**src/rtl/apb_pkg.sv**
```systemverilog
// Shared types and widths for the APB completer register block.
package apb_pkg;

   typedef enum logic [0:0] {CMP_IDLE, CMP_ACCESS} apb_cmp_state_t;

   localparam int unsigned APB_DATA_W = 32;
   localparam int unsigned APB_STRB_W = 4;

endpackage

```
**src/rtl/apb_cmp_regbank.sv**
```systemverilog
// Register storage behind the APB completer: RW words with byte-lane merge, a read mux and a
// read-only transfer counter held in the last word of the window.
module apb_cmp_regbank
   import apb_pkg::*;
#(
   parameter int unsigned NUM_REGS = 8
) (
   input  logic                  clk,
   input  logic                  preset_n,
   input  logic                  we_i,
   input  logic [5:0]            idx_i,
   input  logic [APB_DATA_W-1:0] wdata_i,
   input  logic [APB_STRB_W-1:0] wstrb_i,
   input  logic                  cnt_en_i,
   output logic [APB_DATA_W-1:0] rdata_o
);

   localparam int unsigned NumRw = NUM_REGS - 1;

   logic [APB_DATA_W-1:0] regs_q [NumRw];
   logic [APB_DATA_W-1:0] regs_d [NumRw];
   logic [APB_DATA_W-1:0] cnt_q, cnt_d;

   always_comb begin
      regs_d = regs_q;
      for (int i = 0; i < NumRw; i++) begin
         if (we_i && (idx_i == 6'(i))) begin
            for (int b = 0; b < APB_STRB_W; b++) begin
               if (wstrb_i[b]) begin
                  regs_d[i][8*b +: 8] = wdata_i[8*b +: 8];
               end
            end
         end
      end
      cnt_d = cnt_en_i ? cnt_q + 32'd1 : cnt_q;
   end

   // Counter is read from the register, so a read of it sees the pre-increment value.
   always_comb begin
      rdata_o = '0;
      if (idx_i == 6'(NumRw)) begin
         rdata_o = cnt_q;
      end
      for (int i = 0; i < NumRw; i++) begin
         if (idx_i == 6'(i)) begin
            rdata_o = regs_q[i];
         end
      end
   end

   always_ff @(posedge clk or negedge preset_n) begin
      if (!preset_n) begin
         regs_q <= '{default: '0};
         cnt_q  <= '0;
      end else begin
         regs_q <= regs_d;
         cnt_q  <= cnt_d;
      end
   end

endmodule

```
**src/rtl/apb_completer_regs.sv**
```systemverilog
// APB completer: decodes one register window, inserts fixed wait states, flags illegal accesses
// with pslverr and records initiator protocol violations in a sticky flag.
module apb_completer_regs
   import apb_pkg::*;
#(
   parameter logic [31:0] BASE_ADDR   = 32'h0000_A000,
   parameter int unsigned NUM_REGS    = 8,
   parameter int unsigned WAIT_CYCLES = 1
) (
   input  logic                  clk,
   input  logic                  preset_n,
   input  logic                  psel,
   input  logic                  penable,
   input  logic                  pwrite,
   input  logic [31:0]           paddr,
   input  logic [APB_DATA_W-1:0] pwdata,
   input  logic [APB_STRB_W-1:0] pstrb,
   output logic [APB_DATA_W-1:0] prdata,
   output logic                  pready,
   output logic                  pslverr,
   output logic                  proto_err
);

   localparam logic [31:0] WinBytes = 32'(NUM_REGS * 4);
   localparam logic [5:0]  CntIdx   = 6'(NUM_REGS - 1);
   localparam logic [3:0]  WaitInit = 4'(WAIT_CYCLES);

   apb_cmp_state_t        state_q, state_d;
   logic [3:0]            wait_cnt_q, wait_cnt_d;
   logic                  proto_err_q, proto_err_d;
   logic [31:0]           offset;
   logic                  addr_ok;
   logic [5:0]            idx;
   logic                  acc_err;
   logic                  complete;
   logic [APB_DATA_W-1:0] bank_rdata;

   always_comb begin
      offset  = paddr - BASE_ADDR;
      addr_ok = (paddr >= BASE_ADDR) && (paddr[1:0] == 2'b00) && (offset < WinBytes);
      idx     = offset[7:2];
      acc_err = !addr_ok || (pwrite && (idx == CntIdx));
   end

   always_comb begin
      state_d     = state_q;
      wait_cnt_d  = wait_cnt_q;
      proto_err_d = proto_err_q;
      complete    = 1'b0;
      case (state_q)
         CMP_IDLE: begin
            if (psel && !penable) begin
               wait_cnt_d = WaitInit;
               state_d    = CMP_ACCESS;
            end else if (psel && penable) begin
               proto_err_d = 1'b1;
            end
         end
         CMP_ACCESS: begin
            if (!psel || !penable) begin
               proto_err_d = 1'b1;
               state_d     = CMP_IDLE;
            end else if (wait_cnt_q != 4'd0) begin
               wait_cnt_d = wait_cnt_q - 4'd1;
            end else begin
               complete = 1'b1;
               state_d  = CMP_IDLE;
            end
         end
         default: state_d = CMP_IDLE;
      endcase
   end

   always_ff @(posedge clk or negedge preset_n) begin
      if (!preset_n) begin
         state_q     <= CMP_IDLE;
         wait_cnt_q  <= '0;
         proto_err_q <= 1'b0;
      end else begin
         state_q     <= state_d;
         wait_cnt_q  <= wait_cnt_d;
         proto_err_q <= proto_err_d;
      end
   end

   always_comb begin
      pready    = complete;
      pslverr   = complete && acc_err;
      prdata    = (complete && !pwrite && !acc_err) ? bank_rdata : '0;
      proto_err = proto_err_q;
   end

   apb_cmp_regbank #(
      .NUM_REGS (NUM_REGS)
   ) u_regbank (
      .clk      (clk),
      .preset_n (preset_n),
      .we_i     (complete && pwrite && !acc_err),
      .idx_i    (idx),
      .wdata_i  (pwdata),
      .wstrb_i  (pstrb),
      .cnt_en_i (complete && !acc_err),
      .rdata_o  (bank_rdata)
   );

endmodule

```
**config.mk**
```make
export PLATFORM = asap7
export DESIGN_NAME = apb_completer_regs
export DESIGN_NICKNAME = d
export VERILOG_FILES = /design/src/rtl/apb_pkg.sv /design/src/rtl/apb_cmp_regbank.sv /design/src/rtl/apb_completer_regs.sv
export SDC_FILE = /design/constraint.sdc
export NUM_CORES = 1
export LEC_CHECK = 0
export BUFFER_PORTS_ARGS = -buffer_cell BUFx4_ASAP7_75t_R
export CAP_MARGIN = 10
export CORE_ASPECT_RATIO = 0.75
export CORE_UTILIZATION = 35
export CORNER = TC
export CTS_BUF_LIST = BUFx8_ASAP7_75t_R
export DETAILED_ROUTE_END_ITERATION = 8
export REMOVE_ABC_BUFFERS = 1
export SLEW_MARGIN = 20
export SYNTH_ARGS = -nofsm -noshare
export SYNTH_HDL_FRONTEND = slang
export SYNTH_SLANG_ARGS = --single-unit
```
**constraint.sdc**
```tcl
# times in ps, capacitances in fF
create_clock -name clk -period 530 [get_ports clk]
set_clock_uncertainty 5 [all_clocks]
set_input_delay 159 -clock clk [delete_from_list [all_inputs] [get_ports clk]]
set_output_delay 159 -clock clk [all_outputs]
set_load 1 [all_outputs]
```
# [Word-level counts from Yosys, hierarchy flattened]
# Index checks and enable logic that the tools add are counted.
[totals] reg_bits=262 in_bits=73 out_inout_bits=35 elab_cells=133
[op_classes] n_addsub=3 n_lt_le_gt_ge=2 n_eq_ne=13 mux=24 n_bitwise=1 reduce_logical=58
[ops] cell="$mux 32" n=9
[ops] cell="$reduce_and 2->1" n=28
[ops] cell="$add 32x1->32 const B" n=1
[ops] cell="$ge 32x16->1 const B" n=1
[ops] cell="$lt 32x6->1 const B" n=1
[ops] cell="$sub 32x16->32 const B" n=1
[ops] cell="$eq 6x3->1 const B" n=4
[ops] cell="$logic_and 1x1->1" n=18
[ops] cell="$eq 6x2->1 const B" n=2
[ops] cell="$mux 4" n=3
[ops] cell="$mux 1" n=9
[ops] cell="$ne 2x2->1 const B" n=4
[ops] cell="$pmux 4 s2" n=1
[ops] cell="$eq 6x1->1 const B" n=1
[ops] cell="$logic_not 6->1" n=1
[ops] cell="$reduce_and 3->1" n=2
[ops] cell="$logic_not 1->1" n=5
[ops] cell="$ne 2x1->1 const B" n=2
[ops] cell="$pmux 1 s2" n=2
[ops] cell="$reduce_bool 4->1" n=1
[ops] cell="$sub 4x1->4 const B" n=1
[ops] cell="$logic_not 2->1" n=1
[ops] cell="$logic_or 1x1->1" n=2
[ops] cell="$not 1->1" n=1

# [Depth between registers and ports, before layout]
# Gate-level depths: netlist of run 1.
[logic_depth] ltp_word=11 mapped_depth=9 mapped_depth_nobuf=6

# [By module]
# From an unflattened synthesis of run 1, not the netlist that was laid out.
[unflattened] cells_unflattened=1199 area_unflattened_um2=197.457
[by_module_without_submodules] module="apb_cmp_regbank" instances=1 cells_each=1104 area_per_inst_um2=186.099 seq_area_each_um2=97.044
[by_module_without_submodules] module="apb_completer_regs" instances=1 cells_each=95 area_per_inst_um2=11.358 seq_area_each_um2=2.274

# [Least setup slack after synthesis of run 1]
# Ideal clock, no wire load.
[synth_timing] kind="input port to output port" startpoint="input paddr[29]" endpoint="output prdata[10]" arrival_ps=407.6 required_time_ps=366.0 setup_slack_ps=-41.6 cell_stages=7 path_buffers=2 path_cell_list="OR4x1 OR5x1 OR3x1 OR3x1 BUFx2 BUFx2 AOI211x1"
[synth_between] elab_chain_len=8
[synth_rtl] item="start, declared" line="apb_completer_regs.sv:15" text="input logic [31:0] paddr,"
[synth_rtl] item="$sub 32x16->32 / $ge 32x16->1 (equally long branches)" line="apb_completer_regs.sv:39, apb_completer_regs.sv:40"
[synth_rtl] item="$lt 32x6->1 / $logic_and 1x1->1 (equally long branches)" line="apb_completer_regs.sv:40" text="addr_ok = (paddr >= BASE_ADDR) && (paddr[1:0] == 2'b00) && (offset < WinBytes);"
[synth_rtl] item="$logic_and 1x1->1 (*)" line="apb_completer_regs.sv:40"
[synth_rtl] item="$logic_not 1->1 (*)" line="apb_completer_regs.sv:42" text="acc_err = !addr_ok || (pwrite && (idx == CntIdx));"
[synth_rtl] item="$logic_or 1x1->1 (*)" line="apb_completer_regs.sv:42"
[synth_rtl] item="$logic_not 1->1 (*)" line="apb_completer_regs.sv:89" text="prdata = (complete && !pwrite && !acc_err) ? bank_rdata : '0;"
[synth_rtl] item="$logic_and 1x1->1 (*)" line="apb_completer_regs.sv:89"
[synth_rtl] item="$mux 32 (*)" line="apb_completer_regs.sv:89"
[synth_rtl] item="end, declared" line="apb_completer_regs.sv:18" text="output logic [APB_DATA_W-1:0] prdata,"
# Mark *: on every way between the ends. The rest lies on a longest branch, timed or not.

# [Final worst setup path of run 1]
[layout_timing] startpoint="input paddr[6]" endpoint="output prdata[22]"
[layout_between] elab_chain_len=11
[layout_rtl] item="parallel branches: the longest is 10 deep, another holds $sub 32x16->32"
[layout_rtl] item="$mux 32 (*)" line="apb_completer_regs.sv:89"
# Mark *: on every way between the ends.

==> impl_metrics.ini, run 1 <==
[outcome]
outcome = complete, but fails checks
violations = setup timing

[synth]
ys_ff_latch = 262
synthTopCellsByCount = 262 x DFFASRHQNx1, 251 x OA21x2, 211 x INVx1, 204 x AO21x1, 129 x OR3x1
yosys_warnings = 1
synth_cells = 1505
synth_top_area_share_pct = 46.1
syn_area_um2 = 215
avgSynthCellArea_um2 = 0.143
ys_types = 27
yosysSeqAreaShare_pct = 46.1
synth_top_area_cell = DFFASRHQNx1
async_flop_share_pct = 100
synth_area_leaders = DFFASRHQNx1 46%, OA21x2 12%, AO21x1 8.3%
synth.most_common_cell = DFFASRHQNx1
ys.flop_type = DFFASRHQNx1

[setup_path]
crit_type = in2out
cp.arrival_ps = 440
r2r-start = u_regbank.cnt_q[1]
critPathCaptureType = output port
cp-start-kind = primary input
reg2regPathDepth = 8
cp.required_ps = 366
startpoint = paddr[6]
r2r_slack_ps = 75
r2r-end = u_regbank.cnt_q[27]
critPathMaxFanout = 8

[cts]
clk_latency_ps = 93
cts_hold_buf = 0
cts.clk_slew.worst_paths_ps = 16
cts_made_buffers = 31
cts_tree = built
root_buffer = BUFx8
clockBufferDepth = 3
ctsHtreeMaxLevel = 1
cts_sinks = 262

[sta]
clock.fmax_ghz = 1.66
tightest_slew_ps = 167
max-slew-margin-rel_pct = 47.9
finalCritPeriodShare_pct = 114
setup_ws_ps = -73.6
setup_violations = 32
finalMaxSlewViolations = 0
min_period_ps = 604
hold_violations = 0
rsz0062_at_grt = true

[global_route]
grt.overflow.total = 0
use_m3_pct = 17.9
grt_most_used_layer = M2
first_global_vias = 14700
use_m2_pct = 27.2
gr-usage-m4_pct = 3.44
track_usage_pct = 10.1
grt_max_degree = 109
grt_first_pass_wirelength_um = 9030

[floorplanning]
dieArea_um2 = 720
core_region_area_um2 = 610
die_h_um = 23.5
num_rows = 79
fp.dieW_um = 30.6
io_pins = 108
start_util_pct = 35.3

[routing]
num_vias = 17000
drt-total-wl_um = 6150
viasPerCell = 7.98
drt_iter0_drc = 521
antenna_left = 0
drc = 0
wl_per_cell_um = 2.88
dr.pass1.iters = 4

[cells_and_area]
final_util_pct = 42.2
drive_gt1_share_pct = 32.1
fin_nets = 1990
area_growth_pct = 19.6
stdcell_count = 2134
regArea_um2 = 99.3
n_antenna_cell = 0
multiInputGateArea_um2 = 98.2
design_area_um2 = 258
fillerInstances = 2972

[placed_design]
gp_congestion = 0.580
placed_cell_area_um2 = 248
dp.cells = 2075
dp_hpwl_um = 4290
place_ws_ps = -93.2
io_buffers = 107

[power]
power.density_nw_per_um2 = 3540
p_leak_nw = 228
p_total_mw = 0.913
ir_drop_mv = 1.51

[run]
max_cap_viol_count = 0

[worst_hold_path]
hold_class = reg2reg
hold_start = u_regbank.regs_q[126]
hold_end = u_regbank.regs_q[126]
holdPathStages = 1
## kinds of logic after synthesis
family,after synthesis,synth area share (%)
simple gates,270,12.5
flops,262,46.1
xor+xnor,30,2.23
buf+inv,329,8.32
other cells,1,0.0203
compound gates,613,30.9
## critical path, stage by stage
cell      delay, ps
BUFx12f          13
OR3x2            41
OR5x1            50
OR3x1            35
OR3x2            56
BUFx6f           32
AOI211x1         22
BUFx4f           22
## final cells by class
type,instances,share of cell area [%]
inverter,211,3.58
multi-input combinational,913,38.1
timing repair buffer,236,10.3
tap,198,2.24
clock inverter,16,0.289
tie,262,4.45
sequential,262,38.6
clock buffer,36,2.45
## through the flow
| step | hold slack, ps | setup TNS, ps |
|---|---|---|
| 2_1_floorplan | 50.8 | -38560 |
| 3_3_place_gp | 52.2 | -4697 |
| 3_5_place_dp | 53.1 | -4950 |
| 4_1_cts | 52.8 | -2307 |
| 5_1_grt | 54.4 | -2401 |
| 6_report | 52.1 | -2218 |
## sequential cells by signal (all words and copies together), names as in the netlist
register	flops
wait_cnt_q	4
state_q	1
u_regbank.regs_q	224
proto_err	1
u_regbank.cnt_q	32
## per-layer routing
layer  wire (um)  up-vias
M1             -     5822
M2          2410     9586
M3          2670     1483
M4           938      133
M5           125        4
M6             2        0
M7             0        -
## how the worst max path moves through the flow
stage,endpoint
floorplan,u_regbank.regs_q[160]
global placement,prdata[26]
detailed placement,prdata[15]
CTS,prdata[23]
global route,prdata[22]
finish,prdata[22]
## layout by cell type, fill, tap and decap left out, drive strengths merged
master     count
AND2          11
AND3           3
AND4           1
AO21         204
AO221         54
AOI21         32
AOI211        32
BUF          272
DFFASRHQN    262
INV          227
NAND2          9
NOR2          33
NOR3          34
OA21         251
OA211          5
OA22          25
OA222          7
OAI21          3
OR2           16
OR3          129
OR4           16
OR5           18
TIEHI        262
XNOR2          6
XOR2          24
## power breakdown
part / internal [mW] / switching [mW] / leakage [nW]
clock network: 0.234 / 0.214 / 9.08
logic: 0.0350 / 0.0636 / 178
registers: 0.364 / 0.00185 / 41.2
total: 0.633 / 0.279 / 228
## repair_timing
item | CTS | global route
resized for setup | 45 | 7
cloned | 2 | 0
pin swaps | 28 | 13
endpoints found under the setup margin | 33 | 33
setup buffers | 2 | 2
(Power assumes the default switching activity.)
==> run 2, diff against run 1 <==
clock period = 745 ps   (was 530 ps; I/O delays follow)
==> run 2 against run 1 <==
- the flow still finishes with violations (setup timing)
- sequential share of layout area grew 1.3 points
- routed wire length down 2.3%
- combinational power is 32% lower
- cell count shrank 3.4%
- power down 28%
- register-to-register slack better by 170 ps
- largest power group unchanged
- global-route usage fell by 0.34 points
==> impl_metrics.ini, run 2 (same netlist as run 1, synthesis figures left out) <==
[floorplanning]
start_util_pct = 35.3
core_region_area_um2 = 610
io_pins = 108
fp.dieW_um = 30.6
die_h_um = 23.5
dieArea_um2 = 720
num_rows = 79

[global_route]
grt_max_degree = 121
grt_first_pass_wirelength_um = 8730
first_global_vias = 14400
grt.overflow.total = 0
track_usage_pct = 9.72

[setup_path]
cp_num_buf_inv = 3
critPathMaxFanout = 18
slowest_stage = OR4x1
cp.required_ps = 517
reg2regPathDepth = 6
cp_slowest_stage_delay_ps = 55
critPathCaptureType = output port
crit_chain = BUFx4 > OR4x1 > OR3x1 > BUFx4f > OA222x2 > AND2x2 > AO21x1 > AOI211x1 > BUFx4
cp-start-kind = primary input
crit_type = in2out
cp_top_family = simple AND/OR/NAND/NOR gates
cp.arrival_ps = 518
cp_num_cells = 9
timing.critical_path.mode_cell = BUFx4

[routing]
antenna_left = 0
drt-total-wl_um = 6010
num_vias = 16500
viasPerCell = 8.02
dr_wl_m3_um = 2560
drt_iter0_drc = 472
wl_m2_um = 2460
wl_per_cell_um = 2.91
drc = 0
wl_m4_um = 834
dr.pass1.iters = 4

[cells_and_area]
largest_register = u_regbank.regs_q
fillerInstances = 2976
fin_nets = 1921
largest_reg_flops = 224
top_regs = u_regbank.regs_q: 224 flops, u_regbank.cnt_q: 32 flops, wait_cnt_q: 4 flops
final_util_pct = 40.8
n_antenna_cell = 0
design_area_um2 = 249
drive_gt1_share_pct = 29.6
area_growth_pct = 15.7
stdcell_count = 2062
layout_common_cells = 262 x DFFASRHQNx1, 262 x TIEHIx1, 251 x OA21x2

[cts]
cts_tree = built
clockBufferDepth = 3
root_buffer = BUFx8
cts_sinks = 262
cts_made_buffers = 31
ctsHtreeMaxLevel = 1
cts.clk_slew.worst_paths_ps = 16
clk_latency_ps = 87
cts_hold_buf = 0

[sta]
finalMaxSlewViolations = 0
finalCritPeriodShare_pct = 100
setup_ws_ps = -1.54
clock.fmax_ghz = 1.34
hold_violations = 0
fin_hold_ws_ps = 52.3
setup_violations = 1
rsz0062_at_grt = true
min_period_ps = 747
tns_ps = -1.54
max-slew-margin-rel_pct = 45.4
tightest_slew_ps = 175

[placed_design]
gp_congestion = 0.582
dp_hpwl_um = 4070
place_ws_ps = 0.0272
placed_cell_area_um2 = 241
io_buffers = 107
dp.cells = 2009

[power]
p_leak_nw = 207
p_total_mw = 0.653
power.density_nw_per_um2 = 2620
ir_drop_mv = 1.19

[worst_hold_path]
hold_class = reg2reg
holdPathStages = 1

[outcome]
outcome = complete, but fails checks
violations = setup timing

[run]
max_cap_viol_count = 0
==> run 2: timing repair <==
item	CTS	global route
resized for setup	1	4
setup buffers	0	2
cloned	0	1
pin swaps	2	10
setup endpoints to repair	1	17
==> run 2: area by class of cell <==
cell class / count / area, um2 / area share (%)
Clock inverter: 11 / 0.758 / 0.304
Inverter: 211 / 9.23 / 3.70
Sequential cell: 262 / 99.3 / 39.9
Clock buffer: 38 / 6.65 / 2.67
Timing Repair Buffer: 167 / 17.8 / 7.16
Multi-Input combinational cell: 913 / 98.2 / 39.4
Tap cell: 198 / 5.77 / 2.32
Tie cell: 262 / 11.5 / 4.60
==> run 2: path summary, 6_finish.rpt <==
path                                       startpoint                     to  slack (ps)
worst max-delay path                         paddr[6]             prdata[26]          -2
worst min-delay path            u_regbank.regs_q[123]  u_regbank.regs_q[123]          52
worst max register to register     u_regbank.cnt_q[0]    u_regbank.cnt_q[31]         245
worst min register to register  u_regbank.regs_q[123]  u_regbank.regs_q[123]          52
max in group asynchronous                    preset_n    u_regbank.cnt_q[25]         405
min in group asynchronous                    preset_n   u_regbank.regs_q[21]         131
==> run 2: routing by layer <==
layer	share of wire, %	GRT usage (%)
M6	0	0
M7	0	0
M2	41	27.1
M5	2.5	1.52
M3	43	17.0
M4	14	2.57
==> run 2: report_power, final <==
group / leakage, nW / total [mW] / internal [mW] / switching (mW)
sequential: 41.2 / 0.260 / 0.259 / 0.00136
clock: 9.47 / 0.326 / 0.175 / 0.151
combinational: 157 / 0.0668 / 0.0222 / 0.0444
total: 207 / 0.653 / 0.456 / 0.197
==> run 3, diff against run 2 <==
SYNTH_HIERARCHICAL = 1   (was default)
SYNTH_MINIMUM_KEEP_SIZE = 0   (was default)
==> run 3 against run 2 <==
- the flow now finishes without violations
- final area fell by 8.5%
- utilization is 0.30 points higher
- sequential power is 37% higher
- critical path type unchanged
==> impl_metrics.ini, run 3 <==
[outcome]
outcome = completed

[global_route]
first_global_vias = 11900
use_m3_pct = 15.6
grt_max_degree = 102
track_usage_pct = 8.61
grt_most_used_layer = M2
use_m2_pct = 23.0
grt_first_pass_wirelength_um = 7210
gr-usage-m4_pct = 2.46
grt.overflow.total = 0

[power]
seq_power_share_pct = 46.6
sw_frac_of_total_pct = 24.6
p_clk_share_pct = 46.2
switching_power_mw = 0.188
ir_drop_mv = 1.33
p_int_mw = 0.576
comb_power_share_pct = 7.2
p_leak_nw = 214
power.density_nw_per_um2 = 3350

[synth]
synth-compound-area-share_pct = 21.6
synth.most_common_cell = DFFASRHQNx1
synth_cells = 1199
synthTopCellsByCount = 262 x DFFASRHQNx1, 232 x NAND2x1, 226 x OA21x2, 124 x OAI22x1
yosys_warnings = 33
avgSynthCellArea_um2 = 0.165
synth_fa_ha_area_share_pct = 0
synth_area_leaders = DFFASRHQNx1 50%, OA21x2 12%, NAND2x1 10%
synth_top_area_cell = DFFASRHQNx1
synth_xor_area_share_pct = 2.27
synth_top_area_share_pct = 50.3
yosysSeqAreaShare_pct = 50.3
ys_types = 34
synth_comb_area_leader = compound AO/OA/AOI/OAI gates
synth_simple_gate_area_share_pct = 20.2
syn_area_um2 = 197
ys.flop_type = DFFASRHQNx1
async_flop_share_pct = 100
ys_ff_latch = 262

[cells_and_area]
largest_register = u_regbank/regs_q
largest_reg_flops = 224
layout_common_cells = 262 x DFFASRHQNx1, 262 x TIEHIx1, 232 x NAND2x1
top_regs = u_regbank/regs_q: 224 flops, u_regbank/cnt_q: 32 flops, wait_cnt_q: 4 flops
area_growth_pct = 15.5
n_antenna_cell = 0
drive_gt1_share_pct = 32.9
design_area_um2 = 228
fillerInstances = 2697
multiInputGateArea_um2 = 87.1
fin_nets = 1598
regArea_um2 = 99.3
final_util_pct = 41.1

[routing]
viasPerCell = 7.94
dr.pass1.iters = 4
drc = 0
num_vias = 13800
drt-total-wl_um = 4830
drt_iter0_drc = 385
wl_per_cell_um = 2.78
antenna_left = 0

[sta]
setup_violations = 0
finalMaxSlewViolations = 0
setup_ws_ps = 12.8
tightest_slew_ps = 298
clock.fmax_ghz = 1.37
hold_violations = 0
fin_hold_ws_ps = 50.0
finalCritPeriodShare_pct = 98.3
rsz0062_at_grt = false
min_period_ps = 732
max-slew-margin-rel_pct = 6.74

[setup_path]
cp.required_ps = 517
crit_chain = BUFx4 > OR4x2 > OR3x1 > BUFx6f > OAI22x1 > OR4x1 > AND4x2 > BUFx4
reg2regPathDepth = 9
timing.critical_path.mode_cell = BUFx4
cp.arrival_ps = 504
r2r-end = u_regbank/cnt_q[15]
critPathCaptureType = output port
cp_num_buf_inv = 3
startpoint = paddr[4]
slowest_stage = OR4x2
cp-start-kind = primary input
cp_top_family = simple AND/OR/NAND/NOR gates
cp_slowest_stage_delay_ps = 58
cp_num_cells = 8
crit_type = in2out
cp-endpoint = prdata[31]
r2r_slack_ps = 261
critPathMaxFanout = 16
r2r-start = wait_cnt_q[0]

[floorplanning]
start_util_pct = 35.6
core_region_area_um2 = 554
io_pins = 108
num_rows = 75
fp.dieW_um = 29.4
dieArea_um2 = 664
die_h_um = 22.6

[cts]
postCtsSetupBuffers = 0
ctsHtreeMaxLevel = 1
cts_tree = built
clk_latency_ps = 93
clockBufferDepth = 3
cts_sinks = 262
cts.clk_slew.worst_paths_ps = 16
root_buffer = BUFx8
cts_made_buffers = 31

[placed_design]
place_ws_ps = 15.5
gp_congestion = 0.577
dp_hpwl_um = 3120
placed_cell_area_um2 = 219
io_buffers = 107

[run]
max_cap_viol_count = 0

[worst_hold_path]
hold_class = reg2reg
-- run 3: cell types whose count changed in the layout (fill, tap and decap cells not counted), sizes merged, moves of 23 or more --
cell / delta
AOI21: -29
NAND2: +223
OAI22: +124
AND4: +40
NOR3: -31
OR3: -98
INV: -193
AOI211: -32
OA22: -23
OA21: -25
AO21: -201
AO221: -54
OR4: +48
-- run 3: cell type report --
cell class | count | area share (%)
Tie cell | 262 | 5.03
Clock buffer | 44 | 3.38
Sequential cell | 262 | 43.6
Clock inverter | 13 | 0.275
Multi-Input combinational cell | 811 | 38.2
Tap cell | 188 | 2.40
Inverter | 15 | 0.288
Timing Repair Buffer | 142 | 6.86
-- run 3: power groups by stage --
stage               clock, mW  sequential [mW]  combinational, mW
floorplan                   0            0.365             0.0248
global placement            0            0.365             0.0535
detailed placement          0            0.365             0.0535
CTS                     0.356            0.356             0.0537
global route            0.370            0.356             0.0582
finish                  0.353            0.356             0.0547
-- run 3: cell families (layout without fill, tap and decap cells) --
kind of cell | Yosys count | count (layout)
AND/OR/NAND/NOR | 420 | 420
AO/OA/AOI/OAI | 363 | 363
flip-flops | 262 | 262
buffers and inverters | 124 | 214
XOR/XNOR | 28 | 28
other | 2 | 262
-- run 3: how the worst min path moves through the flow --
stage	from	to	cells after the start
finish	proto_err	proto_err	1
global route	proto_err	proto_err	1
CTS	proto_err	proto_err	1
detailed placement	proto_err	proto_err	1
global placement	proto_err	proto_err	1
floorplan	proto_err	proto_err	1
-- run 3: through the flow --
stage          power, mW  std cells  setup TNS, ps
2_1_floorplan      0.389       1350          -1470
5_1_grt            0.784       1737              0
6_report           0.764       1737              0
3_5_place_dp       0.418       1679              0
4_1_cts            0.766       1736              0
3_3_place_gp       0.418       1679              0
-- run 3: metal layers --
| metal | vias to the layer above | routed length, um |
|---|---|---|
| M3 | 947 | 2130 |
| M2 | 8056 | 2030 |
| M1 | 4679 | - |
| M4 | 114 | 532 |
| M7 | - | 0 |
| M6 | 0 | 0 |
| M5 | 0 | 131 |
-- run 3: repair_timing --
action	in CTS	in global routing
gates resized for setup	0	1
hold buffers	0	0
endpoints found under the setup margin	0	1
